The PDK used here is ASAP7 with modified .lib files: the timing, capacitance and power values were changed, while the .lef, .gds and wire RC files are unchanged. All results below are for the modified .lib, and differ from what the original PDK gives.

### config.mk
export PLATFORM = asap7
export DESIGN_NAME = alarm_field_counter
export DESIGN_NICKNAME = d
export VERILOG_FILES = /design/src/rtl/alarm_pkg.sv /design/src/rtl/alarm_btn_repeat.sv /design/src/rtl/alarm_field_counter.sv
export SDC_FILE = /design/constraint.sdc
export NUM_CORES = 1
export LEC_CHECK = 0
export BC_NLDM_LIB_FILES = /design/modified/asap7sc7p5t_AO_RVT_FF_nldm_211120.lib /design/modified/asap7sc7p5t_INVBUF_RVT_FF_nldm_220122.lib /design/modified/asap7sc7p5t_OA_RVT_FF_nldm_211120.lib /design/modified/asap7sc7p5t_SIMPLE_RVT_FF_nldm_211120.lib /design/modified/asap7sc7p5t_SEQ_RVT_FF_nldm_220123.lib
export BUFFER_PORTS_ARGS = -buffer_cell BUFx2_ASAP7_75t_R
export CAP_MARGIN = 20
export CORE_ASPECT_RATIO = 1.25
export CORE_MARGIN = 1
export CORE_UTILIZATION = 55
export CORNER = BC
export DETAILED_ROUTE_END_ITERATION = 16
export GPL_ROUTABILITY_DRIVEN = 0
export HOLD_SLACK_MARGIN = 10.0
export PLACE_DENSITY = 0.76
export SYNTH_ARGS = -nofsm -noshare
export SYNTH_HDL_FRONTEND = slang
export SYNTH_HIERARCHICAL = 1
export SYNTH_MINIMUM_KEEP_SIZE = 0
export SYNTH_SLANG_ARGS = --single-unit
### constraint.sdc
# times in ps, capacitances in fF
create_clock -name clock -period 345 [get_ports clock]
set_clock_uncertainty 5 [all_clocks]
set_input_delay 0 -clock clock [delete_from_list [all_inputs] [get_ports clock]]
set_output_delay 0 -clock clock [all_outputs]
set_load 2 [all_outputs]
### src/rtl/alarm_pkg.sv
// Shared types and helpers for the settable alarm-time field counters.
package alarm_pkg;

  typedef enum logic [1:0] {
    RPT_IDLE   = 2'd0,
    RPT_HOLD   = 2'd1,
    RPT_REPEAT = 2'd2
  } rpt_state_e;

  // Bits needed to hold any value in 0..max_val (at least one bit).
  function automatic int cnt_width(input int max_val);
    return (max_val < 2) ? 1 : $clog2(max_val + 1);
  endfunction

endpackage

### src/rtl/alarm_btn_repeat.sv
// Hold-to-auto-repeat step generator for one debounced front-panel button.
module alarm_btn_repeat
  import alarm_pkg::*;
#(
  parameter int REPEAT_DELAY = 3,
  parameter int REPEAT_RATE  = 1
) (
  input  logic clock,
  input  logic reset_n,
  input  logic enable,
  input  logic btn,
  output logic step
);

  localparam int HOLD_W   = cnt_width(REPEAT_DELAY);
  localparam int RATE_W   = cnt_width(REPEAT_RATE);
  localparam int HOLD_TGT = (REPEAT_DELAY >= 2) ? (REPEAT_DELAY - 2) : 0;
  localparam logic [HOLD_W-1:0] HOLD_LAST = HOLD_W'(HOLD_TGT);
  localparam logic [RATE_W-1:0] RATE_LAST = RATE_W'(REPEAT_RATE - 1);

  rpt_state_e        state_r;
  logic [HOLD_W-1:0] hold_cnt_r;
  logic [RATE_W-1:0] rate_cnt_r;
  logic              active_s;

  assign active_s = btn & enable;

  // Step decode: combinational so the step lands on count at the same edge the press is sampled.
  always_comb begin
    step = 1'b0;
    if (active_s) begin
      case (state_r)
        RPT_IDLE:   step = 1'b1;
        RPT_HOLD:   step = (hold_cnt_r == HOLD_LAST);
        RPT_REPEAT: step = (rate_cnt_r == RATE_LAST);
        default:    step = 1'b0;
      endcase
    end else begin
      step = 1'b0;
    end
  end

  // Repeat FSM and its hold/rate counters; release or deselect always returns to idle.
  always_ff @(posedge clock) begin
    if (!reset_n) begin
      state_r    <= RPT_IDLE;
      hold_cnt_r <= HOLD_W'(0);
      rate_cnt_r <= RATE_W'(0);
    end else if (!active_s) begin
      state_r    <= RPT_IDLE;
      hold_cnt_r <= HOLD_W'(0);
      rate_cnt_r <= RATE_W'(0);
    end else begin
      case (state_r)
        RPT_IDLE: begin
          state_r    <= RPT_HOLD;
          hold_cnt_r <= HOLD_W'(0);
        end
        RPT_HOLD: begin
          if (hold_cnt_r == HOLD_LAST) begin
            state_r    <= RPT_REPEAT;
            rate_cnt_r <= RATE_W'(0);
          end else begin
            hold_cnt_r <= hold_cnt_r + HOLD_W'(1);
          end
        end
        RPT_REPEAT: begin
          if (rate_cnt_r == RATE_LAST) begin
            rate_cnt_r <= RATE_W'(0);
          end else begin
            rate_cnt_r <= rate_cnt_r + RATE_W'(1);
          end
        end
        default: begin
          state_r    <= RPT_IDLE;
          hold_cnt_r <= HOLD_W'(0);
          rate_cnt_r <= RATE_W'(0);
        end
      endcase
    end
  end

endmodule

### src/rtl/alarm_field_counter.sv
// One settable alarm-time field: modulo counter with button repeat, direct load and cascade carry.
module alarm_field_counter
  import alarm_pkg::*;
#(
  parameter int MODULUS      = 60,
  parameter int WIDTH        = 6,
  parameter int REPEAT_DELAY = 3,
  parameter int REPEAT_RATE  = 1
) (
  input  logic             clock,
  input  logic             reset_n,
  input  logic             enable,
  input  logic             btn_inc,
  input  logic             btn_dec,
  input  logic             load,
  input  logic [WIDTH-1:0] load_value,
  input  logic             carry_in,
  output logic [WIDTH-1:0] count,
  output logic             carry_out,
  output logic             borrow_out
);

  localparam logic [WIDTH-1:0] MAX_VAL = WIDTH'(MODULUS - 1);

  logic             inc_step_s;
  logic             dec_step_s;
  logic             up_s;
  logic             down_s;
  logic [WIDTH-1:0] count_nxt_s;
  logic             carry_nxt_s;
  logic             borrow_nxt_s;

  alarm_btn_repeat #(.REPEAT_DELAY(REPEAT_DELAY), .REPEAT_RATE(REPEAT_RATE)) u_inc_rpt (
    .clock   (clock),
    .reset_n (reset_n),
    .enable  (enable),
    .btn     (btn_inc),
    .step    (inc_step_s)
  );

  alarm_btn_repeat #(.REPEAT_DELAY(REPEAT_DELAY), .REPEAT_RATE(REPEAT_RATE)) u_dec_rpt (
    .clock   (clock),
    .reset_n (reset_n),
    .enable  (enable),
    .btn     (btn_dec),
    .step    (dec_step_s)
  );

  // Next-value selection: load beats cascade carry, which beats a button step; opposing steps cancel.
  always_comb begin
    up_s         = 1'b0;
    down_s       = 1'b0;
    count_nxt_s  = count;
    carry_nxt_s  = 1'b0;
    borrow_nxt_s = 1'b0;
    if (load) begin
      count_nxt_s = (load_value > MAX_VAL) ? MAX_VAL : load_value;
    end else begin
      up_s   = carry_in | (inc_step_s & ~dec_step_s);
      down_s = ~carry_in & dec_step_s & ~inc_step_s;
      if (up_s) begin
        if (count == MAX_VAL) begin
          count_nxt_s = WIDTH'(0);
          carry_nxt_s = 1'b1;
        end else begin
          count_nxt_s = count + WIDTH'(1);
        end
      end else if (down_s) begin
        if (count == WIDTH'(0)) begin
          count_nxt_s  = MAX_VAL;
          borrow_nxt_s = 1'b1;
        end else begin
          count_nxt_s = count - WIDTH'(1);
        end
      end else begin
        count_nxt_s = count;
      end
    end
  end

  // Output registers.
  always_ff @(posedge clock) begin
    if (!reset_n) begin
      count      <= WIDTH'(0);
      carry_out  <= 1'b0;
      borrow_out <= 1'b0;
    end else begin
      count      <= count_nxt_s;
      carry_out  <= carry_nxt_s;
      borrow_out <= borrow_nxt_s;
    end
  end

endmodule

### asap7_excerpts/config.mk
# Excerpt of asap7/config.mk
# A value set with ?= is a default, which the design's own settings replace.
export DONT_USE_CELLS          = *x1p*_ASAP7* *xp*_ASAP7*
export DONT_USE_CELLS          += SDF* ICG*
export IO_PLACER_H             ?= M4
export IO_PLACER_V             ?= M5
export PLACE_DENSITY ?= 0.60
export MIN_ROUTING_LAYER       ?= M2
export MIN_CLK_ROUTING_LAYER   ?= M4
export MAX_ROUTING_LAYER       ?= M7
### asap7_excerpts/tech.lef
# Excerpt of asap7/lef/asap7_tech_1x_201209.lef
LAYER M1
  TYPE ROUTING ;
  DIRECTION VERTICAL ;
  PITCH 0.036 ;
  WIDTH 0.018 ;
END M1
LAYER M2
  TYPE ROUTING ;
  DIRECTION HORIZONTAL ;
  WIDTH 0.018 ;
  PITCH 0.045 0.036 ;
END M2
LAYER M3
  TYPE ROUTING ;
  DIRECTION VERTICAL ;
  PITCH 0.036 ;
  WIDTH 0.018 ;
END M3
LAYER M4
  TYPE ROUTING ;
  DIRECTION HORIZONTAL ;
  PITCH 0.048 ;
  WIDTH 0.024 ;
END M4
LAYER M5
  TYPE ROUTING ;
  DIRECTION VERTICAL ;
  PITCH 0.048 ;
  WIDTH 0.024 ;
END M5
LAYER M6
  TYPE ROUTING ;
  DIRECTION HORIZONTAL ;
  PITCH 0.064 ;
  WIDTH 0.032 ;
END M6
LAYER M7
  TYPE ROUTING ;
  DIRECTION VERTICAL ;
  PITCH 0.064 ;
  WIDTH 0.032 ;
  TYPE ROUTING ;
  DIRECTION VERTICAL ;
END M7
# Excerpt of asap7/lef/asap7sc7p5t_28_R_1x_220121a.lef
SITE asap7sc7p5t
  CLASS CORE ;
  SIZE 0.054 BY 0.270 ;
END asap7sc7p5t
### asap7_excerpts/setRC.tcl
# Excerpt of asap7/setRC.tcl
# Resistance in kohm and capacitance in fF, per um of wire. Final timing uses extracted values instead.
set_layer_rc -layer M2 -resistance 4.62311E-02 -capacitance 1.84542E-01
set_layer_rc -layer M3 -resistance 3.63251E-02 -capacitance 1.53955E-01
set_layer_rc -layer M4 -resistance 2.03083E-02 -capacitance 1.89434E-01
set_layer_rc -layer M5 -resistance 1.93005E-02 -capacitance 1.71593E-01
set_layer_rc -layer M6 -resistance 1.18619E-02 -capacitance 1.76146E-01
set_layer_rc -layer M7 -resistance 1.25311E-02 -capacitance 1.47030E-01
set_wire_rc -signal -resistance 3.23151E-02 -capacitance 1.73323E-01
set_wire_rc -clock -resistance 5.13971E-02 -capacitance 1.44549E-01
### asap7_excerpts/modified/cells.lib
/* Modified .lib (not the original ASAP7 values) */
/* An excerpt, not the whole library; the values are the modified ones that the flow read. Cells:
   for some kinds of gate, the type with the most total area after synthesis of run 1. Some cells of
   the worst setup path after synthesis of run 1 are included. Delay tables are given for some arcs
   of that path, cut to the rows and columns near its slews and loads. Of an arc's conditions, only
   those that set its delay on the path are kept. The other tables are samples, cut to their first
   index points. All files have the units and conditions of the first. Other cells, attributes and
   tables are omitted. */
/* /design/modified/asap7sc7p5t_AO_RVT_FF_nldm_211120.lib (modified) */
library (asap7sc7p5t_AO_RVT_FF_nldm_211120) {
  delay_model : table_lookup;
  capacitive_load_unit (1,ff);
  leakage_power_unit : "1pW";
  time_unit : "1ps";
  voltage_unit : "1V";
  nom_voltage : 0.77;
  lu_table_template (delay_template_7x7_x1) {
    variable_1 : input_net_transition;
    variable_2 : total_output_net_capacitance;
  }
  cell (AO21x1_ASAP7_75t_R) {
    area : 0.08748;
    leakage_power () {
      value : 56.5904;
    }
    pin (Y) {
      direction : output;
      function : "(A1 * A2) + (B)";
      timing () {
        related_pin : "A2";
        timing_sense : positive_unate;
        timing_type : combinational;
        cell_fall (delay_template_7x7_x1) {
          index_1 ("5, 10, 20");
          index_2 ("2.88, 5.76, 11.52");
          values ( \
            "25.3049, 34.2746, 51.7024", \
            "27.0651, 36.0452, 53.452", \
            "30.5211, 39.504, 56.9378" \
          );
        }
      }
    }
    pin (A1) {
      direction : input;
      capacitance : 0.694409;
    }
    pin (A2) {
      direction : input;
      capacitance : 0.710274;
    }
    pin (B) {
      direction : input;
      capacitance : 0.710599;
    }
  }
}
/* /design/modified/asap7sc7p5t_INVBUF_RVT_FF_nldm_220122.lib (modified) */
library (asap7sc7p5t_INVBUF_RVT_FF_nldm_211120) {
  lu_table_template (delay_template_7x7_x1) {
    variable_1 : input_net_transition;
    variable_2 : total_output_net_capacitance;
  }
  cell (BUFx6f_ASAP7_75t_R) {
    area : 0.1458;
    leakage_power () {
      value : 224.4;
    }
    pin (Y) {
      direction : output;
      function : "A";
      timing () {
        related_pin : "A";
        timing_sense : positive_unate;
        timing_type : combinational;
        cell_rise (delay_template_7x7_x1) {
          index_1 ("5, 10");
          index_2 ("2.88, 5.76, 11.52");
          values ( \
            "9.61446, 11.0753, 13.6016", \
            "10.9695, 12.423, 14.9273" \
          );
        }
      }
    }
    pin (A) {
      direction : input;
      capacitance : 1.75977;
    }
  }
  cell (INVx1_ASAP7_75t_R) {
    area : 0.04374;
    leakage_power () {
      value : 25.4406;
    }
    pin (Y) {
      direction : output;
      function : "!A";
      timing () {
        related_pin : "A";
        timing_sense : negative_unate;
        timing_type : combinational;
        cell_fall (delay_template_7x7_x1) {
          index_1 ("10, 20");
          index_2 ("1.44, 2.88");
          values ( \
            "7.77798, 11.1423", \
            "9.957, 14.0717" \
          );
        }
      }
    }
    pin (A) {
      direction : input;
      capacitance : 0.861482;
    }
  }
}
/* /design/modified/asap7sc7p5t_OA_RVT_FF_nldm_211120.lib (modified) */
library (asap7sc7p5t_OA_RVT_FF_nldm_211120) {
  lu_table_template (delay_template_7x7_x1) {
    variable_1 : input_net_transition;
    variable_2 : total_output_net_capacitance;
  }
  power_lut_template (power_template_7x7_x1) {
    variable_1 : input_transition_time;
    variable_2 : total_output_net_capacitance;
  }
  cell (OA211x2_ASAP7_75t_R) {
    area : 0.11664;
    pin (Y) {
      direction : output;
      function : "(A1 * B * C) + (A2 * B * C)";
      timing () {
        related_pin : "A2";
        timing_sense : positive_unate;
        timing_type : combinational;
        cell_rise (delay_template_7x7_x1) {
          index_1 ("10, 20, 40");
          index_2 ("1.44, 2.88");
          values ( \
            "17.096, 19.5276", \
            "19.5035, 21.9187", \
            "23.0451, 25.5212" \
          );
        }
      }
      timing () {
        related_pin : "B";
        timing_sense : positive_unate;
        timing_type : combinational;
        when : "(A1 * A2 * C)";
        cell_fall (delay_template_7x7_x1) {
          index_1 ("10, 20, 40, 80");
          index_2 ("1.44, 2.88");
          values ( \
            "23.0813, 25.5256", \
            "25.7399, 28.1876", \
            "31.656, 34.0762", \
            "41.3806, 43.9878" \
          );
        }
      }
    }
    pin (A1) {
      direction : input;
      capacitance : 0.600694;
    }
    pin (A2) {
      direction : input;
      capacitance : 0.633165;
    }
    pin (B) {
      direction : input;
      capacitance : 0.485089;
    }
    pin (C) {
      direction : input;
      capacitance : 0.49646;
    }
  }
  cell (OA21x2_ASAP7_75t_R) {
    area : 0.10206;
    leakage_power () {
      value : 79.3233;
    }
    pin (Y) {
      direction : output;
      function : "(A1 * B) + (A2 * B)";
      internal_power () {
        related_pin : "B";
        when : "(!A1 * A2)";
        rise_power (power_template_7x7_x1) {
          index_1 ("5, 10");
          index_2 ("1.44, 2.88, 5.76");
          values ( \
            "0.123816, 0.129546, 0.135931", \
            "0.120452, 0.125801, 0.132526" \
          );
        }
      }
    }
    pin (A1) {
      direction : input;
      capacitance : 0.686376;
    }
    pin (A2) {
      direction : input;
      capacitance : 0.719824;
    }
    pin (B) {
      direction : input;
      capacitance : 0.706316;
    }
  }
}
/* /design/modified/asap7sc7p5t_SIMPLE_RVT_FF_nldm_211120.lib (modified) */
library (asap7sc7p5t_SIMPLE_RVT_FF_nldm_250407) {
  lu_table_template (delay_template_7x7) {
    variable_1 : input_net_transition;
    variable_2 : total_output_net_capacitance;
  }
  power_lut_template (power_template_7x7) {
    variable_1 : input_transition_time;
    variable_2 : total_output_net_capacitance;
  }
  cell (AND3x1_ASAP7_75t_R) {
    area : 0.08748;
    cell_leakage_power : 59.9685;
    leakage_power () {
      value : 59.9685;
    }
    pin (Y) {
      direction : output;
      function : "(A * B * C)";
      timing () {
        related_pin : "A";
        timing_sense : positive_unate;
        timing_type : combinational;
        cell_rise (delay_template_7x7) {
          index_1 ("20, 40");
          index_2 ("0.72, 1.44, 2.88");
          values ( \
            "26.396, 29.8608, 35.7886", \
            "30.9355, 34.435, 40.5157" \
          );
        }
      }
    }
    pin (A) {
      direction : input;
      capacitance : 0.947317;
    }
    pin (B) {
      direction : input;
      capacitance : 0.888048;
    }
    pin (C) {
      direction : input;
      capacitance : 0.935855;
    }
  }
  cell (NAND3x1_ASAP7_75t_R) {
    area : 0.16038;
    cell_leakage_power : 74.2308;
    leakage_power () {
      value : 74.2308;
    }
    pin (Y) {
      direction : output;
      function : "(!A) + (!B) + (!C)";
      timing () {
        related_pin : "A";
        timing_sense : negative_unate;
        timing_type : combinational;
        cell_rise (delay_template_7x7) {
          index_1 ("5, 10");
          index_2 ("0.72, 1.44");
          values ( \
            "11.1222, 14.4873", \
            "13.6172, 16.9015" \
          );
        }
      }
    }
    pin (A) {
      direction : input;
      capacitance : 1.77585;
    }
    pin (B) {
      direction : input;
      capacitance : 1.72745;
    }
    pin (C) {
      direction : input;
      capacitance : 1.66676;
    }
  }
  cell (NOR2x1_ASAP7_75t_R) {
    area : 0.08748;
    cell_leakage_power : 30.2761;
    leakage_power () {
      value : 30.2761;
    }
    pin (Y) {
      direction : output;
      function : "(!A * !B)";
      timing () {
        related_pin : "A";
        timing_sense : negative_unate;
        timing_type : combinational;
        cell_rise (delay_template_7x7) {
          index_1 ("5, 10");
          index_2 ("0.72, 1.44");
          values ( \
            "6.86443, 8.7756", \
            "8.09743, 10.0696" \
          );
        }
      }
    }
    pin (A) {
      direction : input;
      capacitance : 1.05676;
    }
    pin (B) {
      direction : input;
      capacitance : 1.07106;
    }
  }
  cell (OR3x1_ASAP7_75t_R) {
    area : 0.08748;
    cell_leakage_power : 88.8242;
    leakage_power () {
      value : 88.8242;
    }
    pin (Y) {
      direction : output;
      function : "(A) + (B) + (C)";
    }
    pin (A) {
      direction : input;
      capacitance : 0.758286;
    }
    pin (B) {
      direction : input;
      capacitance : 0.711297;
    }
    pin (C) {
      direction : input;
      capacitance : 0.749671;
    }
  }
  cell (OR5x1_ASAP7_75t_R) {
    area : 0.11664;
    pin (Y) {
      direction : output;
      function : "(A) + (B) + (C) + (D) + (E)";
      timing () {
        related_pin : "D";
        timing_sense : positive_unate;
        timing_type : combinational;
        cell_fall (delay_template_7x7) {
          index_1 ("5, 10");
          index_2 ("0.72, 1.44");
          values ( \
            "42.4911, 46.8406", \
            "43.7699, 48.1218" \
          );
        }
      }
    }
    pin (A) {
      direction : input;
      capacitance : 0.658114;
    }
    pin (B) {
      direction : input;
      capacitance : 0.606074;
    }
    pin (C) {
      direction : input;
      capacitance : 0.60375;
    }
    pin (D) {
      direction : input;
      capacitance : 0.604221;
    }
    pin (E) {
      direction : input;
      capacitance : 0.651513;
    }
  }
  cell (XNOR2x2_ASAP7_75t_R) {
    area : 0.16038;
    cell_leakage_power : 137.385;
    leakage_power () {
      value : 137.385;
    }
    pin (Y) {
      direction : output;
      function : "(A * B) + (!A * !B)";
      timing () {
        related_pin : "A";
        timing_sense : non_unate;
        timing_type : combinational;
        cell_rise (delay_template_7x7) {
          index_1 ("5, 10");
          index_2 ("1.44, 2.88, 5.76");
          values ( \
            "18.4544, 20.4724, 24.0954", \
            "19.4827, 21.5055, 25.1249" \
          );
        }
      }
      internal_power () {
        related_pin : "B";
        rise_power (power_template_7x7) {
          index_1 ("5, 10");
          index_2 ("1.44, 2.88");
          values ( \
            "1.07626, 1.09324", \
            "1.06598, 1.08195" \
          );
        }
      }
    }
    pin (A) {
      direction : input;
      capacitance : 1.09306;
    }
    pin (B) {
      direction : input;
      capacitance : 1.02448;
    }
  }
}
/* /design/modified/asap7sc7p5t_SEQ_RVT_FF_nldm_220123.lib (modified) */
library (asap7sc7p5t_SEQ_RVT_FF_nldm_220123) {
  lu_table_template (delay_template_7x7) {
    variable_1 : input_net_transition;
    variable_2 : total_output_net_capacitance;
  }
  power_lut_template (passive_power_template_7x1) {
    variable_1 : input_transition_time;
  }
  cell (DFFHQNx1_ASAP7_75t_R) {
    area : 0.2916;
    leakage_power () {
      value : 117.544;
    }
    pin (QN) {
      direction : output;
      function : "IQN";
      timing () {
        related_pin : "CLK";
        timing_sense : non_unate;
        timing_type : rising_edge;
        cell_fall (delay_template_7x7) {
          index_1 ("5, 10");
          index_2 ("2.88, 5.76");
          values ( \
            "48.6316, 58.9978", \
            "50.4211, 60.7862" \
          );
        }
      }
    }
    pin (CLK) {
      direction : input;
      capacitance : 0.746474;
      internal_power () {
        when : "(!D * !QN)";
        fall_power (passive_power_template_7x1) {
          index_1 ("5, 10");
          values ( \
            "0.423364, 0.419947" \
          );
        }
      }
    }
    pin (D) {
      direction : input;
      capacitance : 0.88853;
    }
    ff (IQN,IQNN) {
      clocked_on : "CLK";
      next_state : "!D";
    }
  }
}
The following results are with the modified .lib, not the original.
==> Word level (Yosys, flattened, before mapping) <==
Cells that the tools add are included.
{ "totals": {"regBits": 18, "input_bits": 13, "output_inout_bits": 8} }
{ "classes": {"n_addsub": 6, "bitwise_logic": 18, "order_cmp": 1, "n_reduce_logical": 14, "muxes": 26, "eq_ne": 11} }
{ "ops": {"columns": ["op", "n"], "rows": [
  ["6-bit 2-to-1 mux", 6],
  ["2-bit AND reduction", 8],
  ["1-bit NOT", 12],
  ["1-bit case mux with 3 select lines", 4],
  ["2-bit case mux with 3 select lines", 2],
  ["2-bit by 1-bit equality test with 1-bit output (second input constant)", 4],
  ["1-bit 2-to-1 mux", 8],
  ["2-bit 2-to-1 mux", 4],
  ["2-bit case mux with 2 select lines", 2],
  ["6-bit by 1-bit adder with 6-bit output (second input constant)", 1],
  ["6-bit equality test (second input constant)", 1],
  ["6-bit > comparator (second input constant)", 1],
  ["6-bit logical NOT", 1],
  ["6-bit by 1-bit subtractor with 6-bit output (second input constant)", 1],
  ["1-bit AND", 5],
  ["2-bit by 1-bit adder with 2-bit output (second input constant)", 2],
  ["2-bit equality test (second input constant)", 2],
  ["2-bit logical NOT", 2],
  ["2-bit by 1-bit != test with 1-bit output (second input constant)", 2],
  ["2-bit != test (second input constant)", 2],
  ["4-bit OR reduction", 1],
  ["3-bit nonzero test", 1],
  ["3-bit OR reduction", 1],
  ["1-bit adder (second input constant)", 2],
  ["1-bit OR", 1]
]} }

==> Longest topological paths before layout <==
Gate-level depths: netlist of run 1.
{ "logic_depth": {"word_depth": 8, "ltp_mapped": 8, "depth_no_buf": 8} }

==> Modules after synthesis <==
Netlist of run 1, hierarchy kept.
{ "modules_own_cells": {"columns": ["module", "cells_per_inst", "seq_area_each_um2", "area_each_um2", "instances"], "rows": [
  ["alarm_field_counter", 82, 2.333, 9.696, 1],
  ["alarm_btn_repeat", 21, 1.166, 2.756, 2]
]} }

==> Least setup slack after synthesis of run 1 <==
Ideal clock, no wire load.
{ "synth_path": {"path_type": "register to register", "startpoint": "reg u_dec_rpt.hold_cnt_r[0]", "endpoint": "reg count[2]", "t_arrival_ps": 234.9, "synth_period_minus_slack_ps": 247.7, "slack_ps": 97.3, "required_ps": 332.2, "stages_incl_launch_ff": 9, "setup_time_ps": 7.8, "cell_sequence": "DFFHQNx1 INVx1 AND3x1 OA211x2 INVx1 AO21x1 OA211x2 OR5x1 OA21x2"} }
{ "synth_via": {"elab_chain_len": 8} }
{ "synth_rtl": {"columns": ["element", "line", "text"], "rows": [
  ["from (decl)", "alarm_btn_repeat.sv:22", "logic [HOLD_W-1:0] hold_cnt_r;"],
  ["from (signal assigned)", "alarm_btn_repeat.sv:64", "hold_cnt_r <= hold_cnt_r + HOLD_W'(1);"],
  ["2-bit by 1-bit equality test with 1-bit output (*)", "alarm_btn_repeat.sv:34", "RPT_HOLD: step = (hold_cnt_r == HOLD_LAST);"],
  ["1-bit case mux with 3 select lines (*)", "alarm_btn_repeat.sv:32", "case (state_r)"],
  ["1-bit 2-to-1 mux (*)", "alarm_btn_repeat.sv:31", "if (active_s) begin"],
  ["named net dec_step_s", "alarm_field_counter.sv:26", "logic dec_step_s;"],
  ["1-bit NOT", "alarm_field_counter.sv:59", "up_s = carry_in | (inc_step_s & ~dec_step_s);"],
  ["1-bit AND", "alarm_field_counter.sv:59", null],
  ["1-bit OR", "alarm_field_counter.sv:59", null],
  ["6-bit 2-to-1 mux", "alarm_field_counter.sv:61", "if (up_s) begin"],
  ["6-bit 2-to-1 mux", "alarm_field_counter.sv:56", "if (load) begin"],
  ["to (signal assigned)", "alarm_field_counter.sv:88", "count <= count_nxt_s;"],
  ["to (decl)", "alarm_field_counter.sv:18", "output logic [WIDTH-1:0] count,"]
]} }
Mark *: on every way through the listed nets, which the timed path passes. The rest lies on a longest branch.
A chain may end at the register's enable or synchronous reset.

==> Worst setup path after layout of run 1 <==
{ "layout_path": {"startpoint": "reg u_dec_rpt.hold_cnt_r[0]", "endpoint": "reg count[3]"} }
Same word-level chain as after synthesis.

==> The excerpt's cells in the synthesized netlist of run 1 <==
{ "synth_cells_by_type": {"columns": ["lib_cell", "n", "total_area_um2"], "rows": [
  ["DFFHQNx1", 16, 4.666],
  ["OA21x2", 13, 1.327],
  ["OA211x2", 10, 1.166],
  ["XNOR2x2", 7, 1.123],
  ["AND3x1", 10, 0.875],
  ["INVx1", 19, 0.831],
  ["OR3x1", 8, 0.700],
  ["AO21x1", 5, 0.437],
  ["OR5x1", 2, 0.233],
  ["NOR2x1", 2, 0.175],
  ["NAND3x1", 1, 0.160],
  ["BUFx6f", 1, 0.146],
  ["types not in the excerpt (18)", 30, 3.368],
  ["total", 124, 15.207]
]} }

==> Worst setup path after synthesis of run 1, arc by arc <==
Ideal clock, no wire load.
{ "synth_path_start": {"path_type": "register to register", "launch_clk_at_ps": 0.0} }
{ "synth_path_arcs": {"columns": ["lib_cell", "pins", "edges", "in_slew_ps", "fanout", "output_load_fF", "arc_delay_ps"], "rows": [
  ["DFFHQNx1", "CLK to QN", "rise to fall", 0.0, 4, 3.05, 47.4],
  ["INVx1", "A to Y", "fall to rise", 29.9, 3, 2.72, 17.8],
  ["AND3x1", "A to Y", "rise to rise", 22.6, 1, 0.63, 26.6],
  ["OA211x2", "A2 to Y", "rise to rise", 12.3, 2, 1.95, 18.5],
  ["INVx1", "A to Y", "rise to fall", 10.4, 3, 2.54, 10.5],
  ["AO21x1", "A2 to Y", "fall to fall", 14.3, 4, 3.09, 29.2],
  ["OA211x2", "B to Y", "fall to fall", 23.8, 1, 0.60, 25.4],
  ["OR5x1", "D to Y", "fall to fall", 7.9, 1, 0.72, 43.2],
  ["OA21x2", "A2 to Y", "fall to fall", 15.8, 1, 0.89, 16.2]
]} }
{ "synth_capture": {"t_arrival_ps": 234.9, "required_ps": 332.2, "slack_ps": 97.3} }

The following results are with the modified .lib, not the original.
==> impl_metrics.tcl, run 1 <==
set metrics [dict create \
    r2r_cells 9 \
    routed-via-count 1283 \
    reg2reg_from "u_dec_rpt/hold_cnt_r[0]" \
    min_from "carry_in" \
    wl_m3_microns 174 \
    areaGrowthSynthToFinish_pct 29.3 \
    pin_count 21 \
    overflow 0 \
    numCtsBuffers 3 \
    slew_headroom_pct 75.7 \
    rsz0062_at_grt "false" \
    seq_area_sq_um 4.67 \
    port_buffers 20 \
    finalNonFillerCells 211 \
    cts_buffer_depth 2 \
    syn-instance-count 124 \
    netlist-cell-type-count 30 \
    ctsRootBufferMaster "BUFx2" \
    synth-seq-area-share_pct 30.7 \
    cp_num_buf_inv 3 \
    p_per_area_nw_per_um2 7480 \
    whs_path_depth 5 \
    wl_m2_microns 113 \
    die_y_microns 7.88 \
    fillers 155 \
    coreArea_sq_um 26.3 \
    hold_ws_ps 10.1 \
    fin_crit_ps 264 \
    clk_pin_slew_ps 24 \
    num-nets-final 183 \
    yosysTopAreaCell "DFFHQNx1" \
    grt_pass1_vias 1281 \
    netlist_top_cells_count "INVx1 (19), DFFHQNx1 (16), OA21x2 (13), AND3x1 (10), OA211x2 (10)" \
    drv_slew 0 \
    die_w_microns 6.70 \
    crit_type "reg2reg" \
    dr_wl_m4_microns 19 \
    status "finished, final reports clean" \
    power.leakage_nw 10.1 \
    routed_wl_microns 313 \
    cp-end-kind "register" \
    path_cells "INVx1, AND3x1, OA211x2, INVx1, AO21x1, AND3x2, AO222x2, OA21x2, BUFx2" \
    start_kind "register" \
    firstDrtPassIters 4 \
    finalSetupTns_ps 0 \
    drive_gt1_share_pct 55.0 \
    post_cts_resize_count 0 \
    tightest_slew_ps 77.8 \
    antenna_cells 0 \
    placedCellCount 183 \
    max_cap_violations 0 \
    htreeDepth 1 \
    critPathTopFamily "compound AO/OA/AOI/OAI gates" \
    start_util_pct 57.8 \
    drt_drc_violations_left 0 \
    drtAntennaViolNets 0 \
    use_m3_pct 17.8 \
    worstPathMaxFanout 4 \
    cts_tree "built" \
    yosys.area.top_type_share_pct 30.7 \
    yosysMostFrequentCell "INVx1" \
    dp_hpwl_microns 222 \
    slowest_stage "DFFHQNx1" \
    syn_area_sq_um 15.2 \
    syn_nets 137 \
    rows 21 \
    regToRegEndpoint "count[3]" \
    grt_max_degree 12 \
    track_usage_pct 7.92 \
    clock_sinks 16 \
    fmax_mhz 3790 \
    synth-seq-cells 16 \
    async_flop_share_pct 0 \
    use_m4_pct 1.99 \
    avgSynthCellArea_sq_um 0.123 \
    m2_usage_pct 16.2 \
    critPathRequiredTime_ps 375 \
    yosys_warnings 34 \
    multi_input_area_sq_um 9.29 \
    synth_area_leaders "DFFHQNx1 (31%), OA21x2 (8.7%), OA211x2 (7.7%)" \
    crit_top_cell "INVx1" \
    hold-path-endpoint "borrow_out" \
    routed_via_density 6.08 \
    synth_flop_cell "DFFHQNx1" \
    finalSetupViolCount 0 \
    max-vdd-ir-drop_v 0.00354 \
    hp-class "in2reg" \
    insertion_delay_ps 31 \
    dr.first_iter.drc_count 31 \
    design.die.area_sq_um 52.8 \
    timing.final.crit_share_pct 76.4 \
    wl_per_cell_microns 1.48 \
    finalHoldViolCount 0 \
    slowest_delay_ps 58 \
    critPathArrivalTime_ps 293 \
    ff2ff_setup_slack_ps 81 \
    grt_pass1_wl_microns 533 \
    busiest_layer "M3" \
    post-cts-setup-buffers 0 \
]
-- cells in the final DEF, fill, tap and decap left out, drive strengths merged --
master,n
AOI21,1
NAND3,1
AO22,1
AO21,5
OA21,13
DFFHQN,16
NOR3,1
AND3,15
BUF,48
XOR2,1
OA211,10
OR4,2
AO222,1
OR5,2
AO221,1
OR3,8
OAI21,1
AND2,5
INV,21
XNOR2,7
AND5,1
NAND2,1
NOR2,2
AND4,5
-- through the flow --
stage          cell area, sq um  worst slack (ps)  util, %  total power [mW]
6_report                   19.7              81.5     74.7             0.147
4_1_cts                    19.7              83.6     74.7             0.147
3_3_place_gp               17.6              93.8     66.8            0.0999
3_5_place_dp               17.6              89.4     66.8             0.100
5_1_grt                    19.7              78.5     74.7             0.152
2_1_floorplan              15.2              97.3        -            0.0914
-- cells by family (layout without fill, tap and decap cells) --
family	after synthesis	after routing	share of synthesized area [%]
buffers and inverters	24	69	8.25
DFF	16	16	30.7
AOI/OAI and AO/OA	33	33	23.8
xor gates and xnor gates	8	8	8.44
and+or+nand+nor	43	43	28.9
-- worst max-delay path by stage --
stage | slack, ps | depth (start not counted) | endpoint | startpoint
after floorplan | 97 | 8 | count[2] | u_dec_rpt/hold_cnt_r[0]
after global placement | 94 | 8 | count[2] | u_dec_rpt/hold_cnt_r[0]
after detailed placement | 89 | 8 | count[2] | u_dec_rpt/hold_cnt_r[0]
after CTS | 84 | 9 | count[3] | u_dec_rpt/hold_cnt_r[0]
after global routing | 79 | 9 | count[3] | u_dec_rpt/hold_cnt_r[0]
final | 81 | 9 | count[3] | u_dec_rpt/hold_cnt_r[0]
-- routing by layer --
metal	vias up	part of all wire, %
M1	534	-
M2	673	36
M3	64	56
M4	12	6.1
M5	0	1.9
M6	0	0
M7	-	0
-- worst min-delay path, cell delays in order --
cell and delay (ps):
BUFx2 9, BUFx2 13, BUFx2 12, OR5x1 19, NOR2x1 8
-- what timing repair did --
item | CTS | global route
endpoints found under the hold margin | 16 | 0
setup endpoints to repair | 0 | 0
hold buffers | 24 | 0
-- final cells by class --
| type | instances | area share [%] |
|---|---|---|
| flip-flops and latches | 16 | 23.7 |
| repair buffers | 44 | 16.3 |
| inverters | 21 | 4.82 |
| clock buffers | 4 | 1.70 |
| well taps | 42 | 6.23 |
| multi-input cells | 84 | 47.2 |
-- where the power goes --
| group | internal [mW] | switching, mW |
|---|---|---|
| Sequential | 0.0429 | 0.00829 |
| Clock | 0.0119 | 0.0307 |
| Combinational | 0.0262 | 0.0272 |
| Total | 0.0810 | 0.0661 |
-- sequential cells by signal, summed over array words and instances (netlist names) --
name	cells
u_dec_rpt/state_r	2
borrow_out	1
u_inc_rpt/hold_cnt_r	2
u_inc_rpt/state_r	2
u_dec_rpt/hold_cnt_r	2
count	6
carry_out	1
(Power assumes the default switching activity.)
==> run 2, diff against run 1 <==
clock period = 250 ps   (was 345 ps; I/O delays follow)
The following results are with the modified .lib, not the original.
==> impl_metrics.tcl, run 2 (synthesized netlist as in run 1, its figures left out) <==
set metrics [dict create \
    die_y_microns 7.88 \
    clock_sinks 16 \
    worstPathMaxFanout 4 \
    endpoint "count[3]" \
    reg2reg_from "u_dec_rpt/hold_cnt_r[0]" \
    power.total_uw 211 \
    power.switching_uw 95.2 \
    critPathRequiredTime_ps 280 \
    fmax_mhz 4130 \
    routed_via_density 5.95 \
    rows 21 \
    cts_buffer_depth 2 \
    startpoint "u_dec_rpt/hold_cnt_r[0]" \
    track_usage_pct 8.47 \
    design.die.area_sq_um 52.8 \
    drtAntennaViolNets 0 \
    die_w_microns 6.70 \
    clk_pin_slew_ps 25 \
    max-vdd-ir-drop_v 0.00498 \
    dr.first_iter.drc_count 36 \
    start_util_pct 57.8 \
    critPathArrivalTime_ps 273 \
    drt_drc_violations_left 0 \
    post-cts-setup-buffers 0 \
    rsz0062_at_grt "false" \
    routed_wl_microns 337 \
    clkPwrFrac_pct 28.5 \
    cts_tree "built" \
    regToRegEndpoint "count[3]" \
    dp_hpwl_microns 249 \
    areaGrowthSynthToFinish_pct 39.6 \
    largest_reg_flops 6 \
    layout_commonest_cell "BUFx2" \
    switching_share_pct 45.0 \
    slew_headroom_pct 86.1 \
    crit_type "reg2reg" \
    fin_crit_ps 242 \
    cp-end-kind "register" \
    seqPwrFrac_pct 29.8 \
    max_cap_violations 0 \
    wl_per_cell_microns 1.47 \
    internal-power_uw 116 \
    coreArea_sq_um 26.3 \
    timing.final.crit_share_pct 97.0 \
    grt_max_degree 12 \
    insertion_delay_ps 31 \
    top_register "count" \
    power.leakage_nw 11.9 \
    overflow 0 \
    r2r_cells 9 \
    pin_count 21 \
    p_comb_share_pct 41.8 \
    firstDrtPassIters 3 \
    status "finished, final reports clean" \
    num-nets-final 201 \
    tightest_slew_ps 44.4 \
    drv_slew 0 \
    drive_gt1_share_pct 59.9 \
    final_cell_mix "BUFx2 (49), INVx1 (19), DFFHQNx1 (16), BUFx3 (16), OA21x2 (13)" \
    start_kind "register" \
    hp-class "in2reg" \
    htreeDepth 1 \
    antenna_cells 0 \
    numCtsBuffers 3 \
    grt_pass1_wl_microns 567 \
    ctsRootBufferMaster "BUFx2" \
    grt_pass1_vias 1408 \
    finalHoldViolCount 0 \
    min_from "load_value[2]" \
    finalSetupViolCount 0 \
    port_buffers 20 \
    ff2ff_setup_slack_ps 8 \
    finalSetupTns_ps 0 \
    p_per_area_nw_per_um2 9950 \
    routed-via-count 1362 \
]
run 2: cell types whose count changed in the layout (fill, tap and decap cells not counted):
cell | previous run | this run
AO21x1 | 5 | 4
BUFx3 | 0 | 16
BUFx2 | 47 | 49
AO21x2 | 0 | 1
run 2: worst min path at each step:
stage / end / slack (ps) / cells past startpoint
3_5_place_dp: count[1] / 17 / 2
4_1_cts: count[2] / 10 / 6
3_3_place_gp: count[1] / 16 / 2
2_1_floorplan: count[1] / -7 / 1
5_1_grt: count[2] / 11 / 6
6_report: count[2] / 10 / 6
run 2: cell type report:
type	count	area, sq um
Fill cell	137	5.10
Multi-Input combinational cell	84	9.30
Inverter	21	0.948
Timing Repair Buffer	62	4.75
Tap cell	42	1.22
Clock buffer	4	0.335
Sequential cell	16	4.67
run 2: power by group through the flow:
| stage | Clock [mW] | Combinational (mW) | Sequential, mW |
|---|---|---|---|
| after global placement | 0 | 0.0789 | 0.0651 |
| after CTS | 0.0601 | 0.0877 | 0.0630 |
| after detailed placement | 0 | 0.0796 | 0.0652 |
| after global routing | 0.0631 | 0.0914 | 0.0632 |
| final | 0.0601 | 0.0883 | 0.0629 |
| after floorplan | 0 | 0.0582 | 0.0680 |
run 2: stage by stage:
stage                     instances  worst slack (ps)  cell area (sq um)  hold slack, ps  util [%]
final                           229              7.58               21.2            10.1      80.6
after global routing            229              3.22               21.2            10.8      80.6
after CTS                       229              5.16               21.2            10.0      80.6
after detailed placement        199              7.83               19.0            17.0      72.1
after global placement          199              11.7               19.0            16.4      72.1
after floorplan                 124              2.35               15.2           -7.35         -
run 2: timing repair:
action                                  in CTS  in global routing
hold buffers                                26                  0
hold endpoints to repair                    16                  0
resized for setup                            0                  1
endpoints found under the setup margin       0                  1
run 2: routing by layer:
metal / part of all wire [%] / routed length, microns / track usage, % / up-vias
M3: 57 / 191 / 20.3 / 66
M7: 0 / 0 / 0 / -
M6: 0 / 0 / 0 / 0
M2: 33 / 112 / 15.3 / 710
M5: 3.6 / 12 / 2.66 / 0
M4: 6.2 / 21 / 2.32 / 16
M1: - / - / - / 570
run 2: critical path, cell delays in order (launching register included):
cell      delay [ps]
DFFHQNx1          50
INVx1             14
AND3x1            26
OA211x2           19
INVx1             11
AO21x2            30
AND3x2            25
AO222x2           39
OA21x2            15
BUFx2             11
==> run 3, diff against run 2 <==
RECOVER_POWER = 25   (was unset)
The following results are with the modified .lib, not the original.
==> impl_metrics.tcl, run 3 (synthesized netlist as in run 1, its figures left out) <==
set metrics [dict create \
    max-vdd-ir-drop_v 0.00492 \
    slew_headroom_pct 86.1 \
    max_cap_violations 0 \
    drive_gt1_share_pct 59.9 \
    firstDrtPassIters 3 \
    start_kind "register" \
    status "finished, final reports clean" \
    pin_count 21 \
    critPathRequiredTime_ps 280 \
    cp_num_buf_inv 3 \
    drt_drc_violations_left 0 \
    hp-class "in2reg" \
    path_cells "INVx1, AND3x1, OA211x2, INVx1, AO21x2, AND3x2, AO222x2, OA21x2, BUFx2" \
    layout_commonest_cell "BUFx2" \
    ctsRootBufferMaster "BUFx2" \
    grt_pass1_vias 1408 \
    finalNonFillerCells 229 \
    wl_per_cell_microns 1.47 \
    place_ws_ps 7.83 \
    setup_ws_ps 7.58 \
    hold-path-endpoint "count[2]" \
    routed_wl_microns 337 \
    final_util_pct 80.5 \
    ff2ff_setup_slack_ps 8 \
    p_per_area_nw_per_um2 9970 \
    antenna_cells 0 \
    final_cell_mix "BUFx2 (52), INVx1 (19), DFFHQNx1 (16), OA21x2 (13), BUFx3 (13)" \
    critPathTopFamily "compound AO/OA/AOI/OAI gates" \
    clock_sinks 16 \
    fmax_mhz 4130 \
    routed-via-count 1363 \
    place_area_sq_um 19.0 \
    hold_ws_ps 10.1 \
    regToRegEndpoint "count[3]" \
    htreeDepth 1 \
    crit_top_cell "INVx1" \
    min_from "load_value[2]" \
    die_w_microns 6.70 \
    areaGrowthSynthToFinish_pct 39.3 \
    cts_buffer_depth 2 \
    power.leakage_nw 11.8 \
    slowest_delay_ps 50 \
    power.total_uw 211 \
    r2r_cells 9 \
    rsz0062_at_grt "false" \
    coreArea_sq_um 26.3 \
    start_util_pct 57.8 \
    numCtsBuffers 3 \
    finalHoldViolCount 0 \
    top_register "count" \
    routed_via_density 5.95 \
    largest_reg_flops 6 \
    track_usage_pct 8.47 \
    overflow 0 \
    clk_pin_slew_ps 25 \
    cts_tree "built" \
    whs_path_depth 6 \
    fin_crit_ps 242 \
    worstPathMaxFanout 4 \
    slowest_stage "DFFHQNx1" \
    design_area_sq_um 21.2 \
    post-cts-setup-buffers 0 \
    reg2reg_from "u_dec_rpt/hold_cnt_r[0]" \
    dr.first_iter.drc_count 36 \
    grt_max_degree 12 \
    grt_pass1_wl_microns 567 \
    finalSetupViolCount 0 \
    drtAntennaViolNets 0 \
    port_buffers 20 \
    dp_hpwl_microns 249 \
    placedCellCount 199 \
    tightest_slew_ps 44.4 \
    num-nets-final 201 \
    drv_slew 0 \
    die_y_microns 7.88 \
    cp-end-kind "register" \
    rows 21 \
    insertion_delay_ps 31 \
    timing.final.crit_share_pct 97.0 \
    crit_type "reg2reg" \
    design.die.area_sq_um 52.8 \
    critPathArrivalTime_ps 273 \
    finalSetupTns_ps 0 \
]
-- run 3: cell count changes in the layout (fill, tap and decap cells not counted) --
cell / previous run / this run
BUFx2: 49 / 52
BUFx3: 16 / 13
-- run 3: routing by layer --
layer	wire [microns]	track usage [%]
M4	21	2.32
M7	0	0
M6	0	0
M2	112	15.3
M3	191	20.3
M5	12	2.66
-- run 3: final cells by class --
cell class              count  area, sq um
fillers                   139         5.15
flip-flops and latches     16         4.67
well taps                  42         1.22
multi-input cells          84         9.30
clock buffers               4        0.335
inverters                  21        0.948
repair buffers             62         4.71
-- run 3: how the worst max path moves through the flow --
stage | cells after the start | startpoint | endpoint | slack [ps]
after floorplan | 8 | u_dec_rpt/hold_cnt_r[0] | count[2] | 2
after global placement | 8 | u_dec_rpt/hold_cnt_r[0] | count[2] | 12
after detailed placement | 8 | u_dec_rpt/hold_cnt_r[0] | count[2] | 8
after CTS | 9 | u_dec_rpt/hold_cnt_r[0] | count[3] | 5
after global routing | 9 | u_dec_rpt/hold_cnt_r[0] | count[3] | 3
final | 9 | u_dec_rpt/hold_cnt_r[0] | count[3] | 8
-- run 3: what timing repair did --
item / CTS / global route
endpoints found under the setup margin: 0 / 1
hold buffers: 26 / 0
hold endpoints to repair: 16 / 0
gates resized for setup: 0 / 1
-- run 3: worst min-delay path: stages --
cell and delay, ps:
BUFx2 9, BUFx2 12, INVx1 7, OAI21x1 5, OA211x2 19, OA21x2 10
-- run 3: report_power, final --
group / internal, mW / leakage, nW / switching, mW
combinational: 0.0405 / 9.54 / 0.0476
sequential: 0.0591 / 2.03 / 0.00377
clock: 0.0164 / 0.187 / 0.0437
total: 0.116 / 11.8 / 0.0951
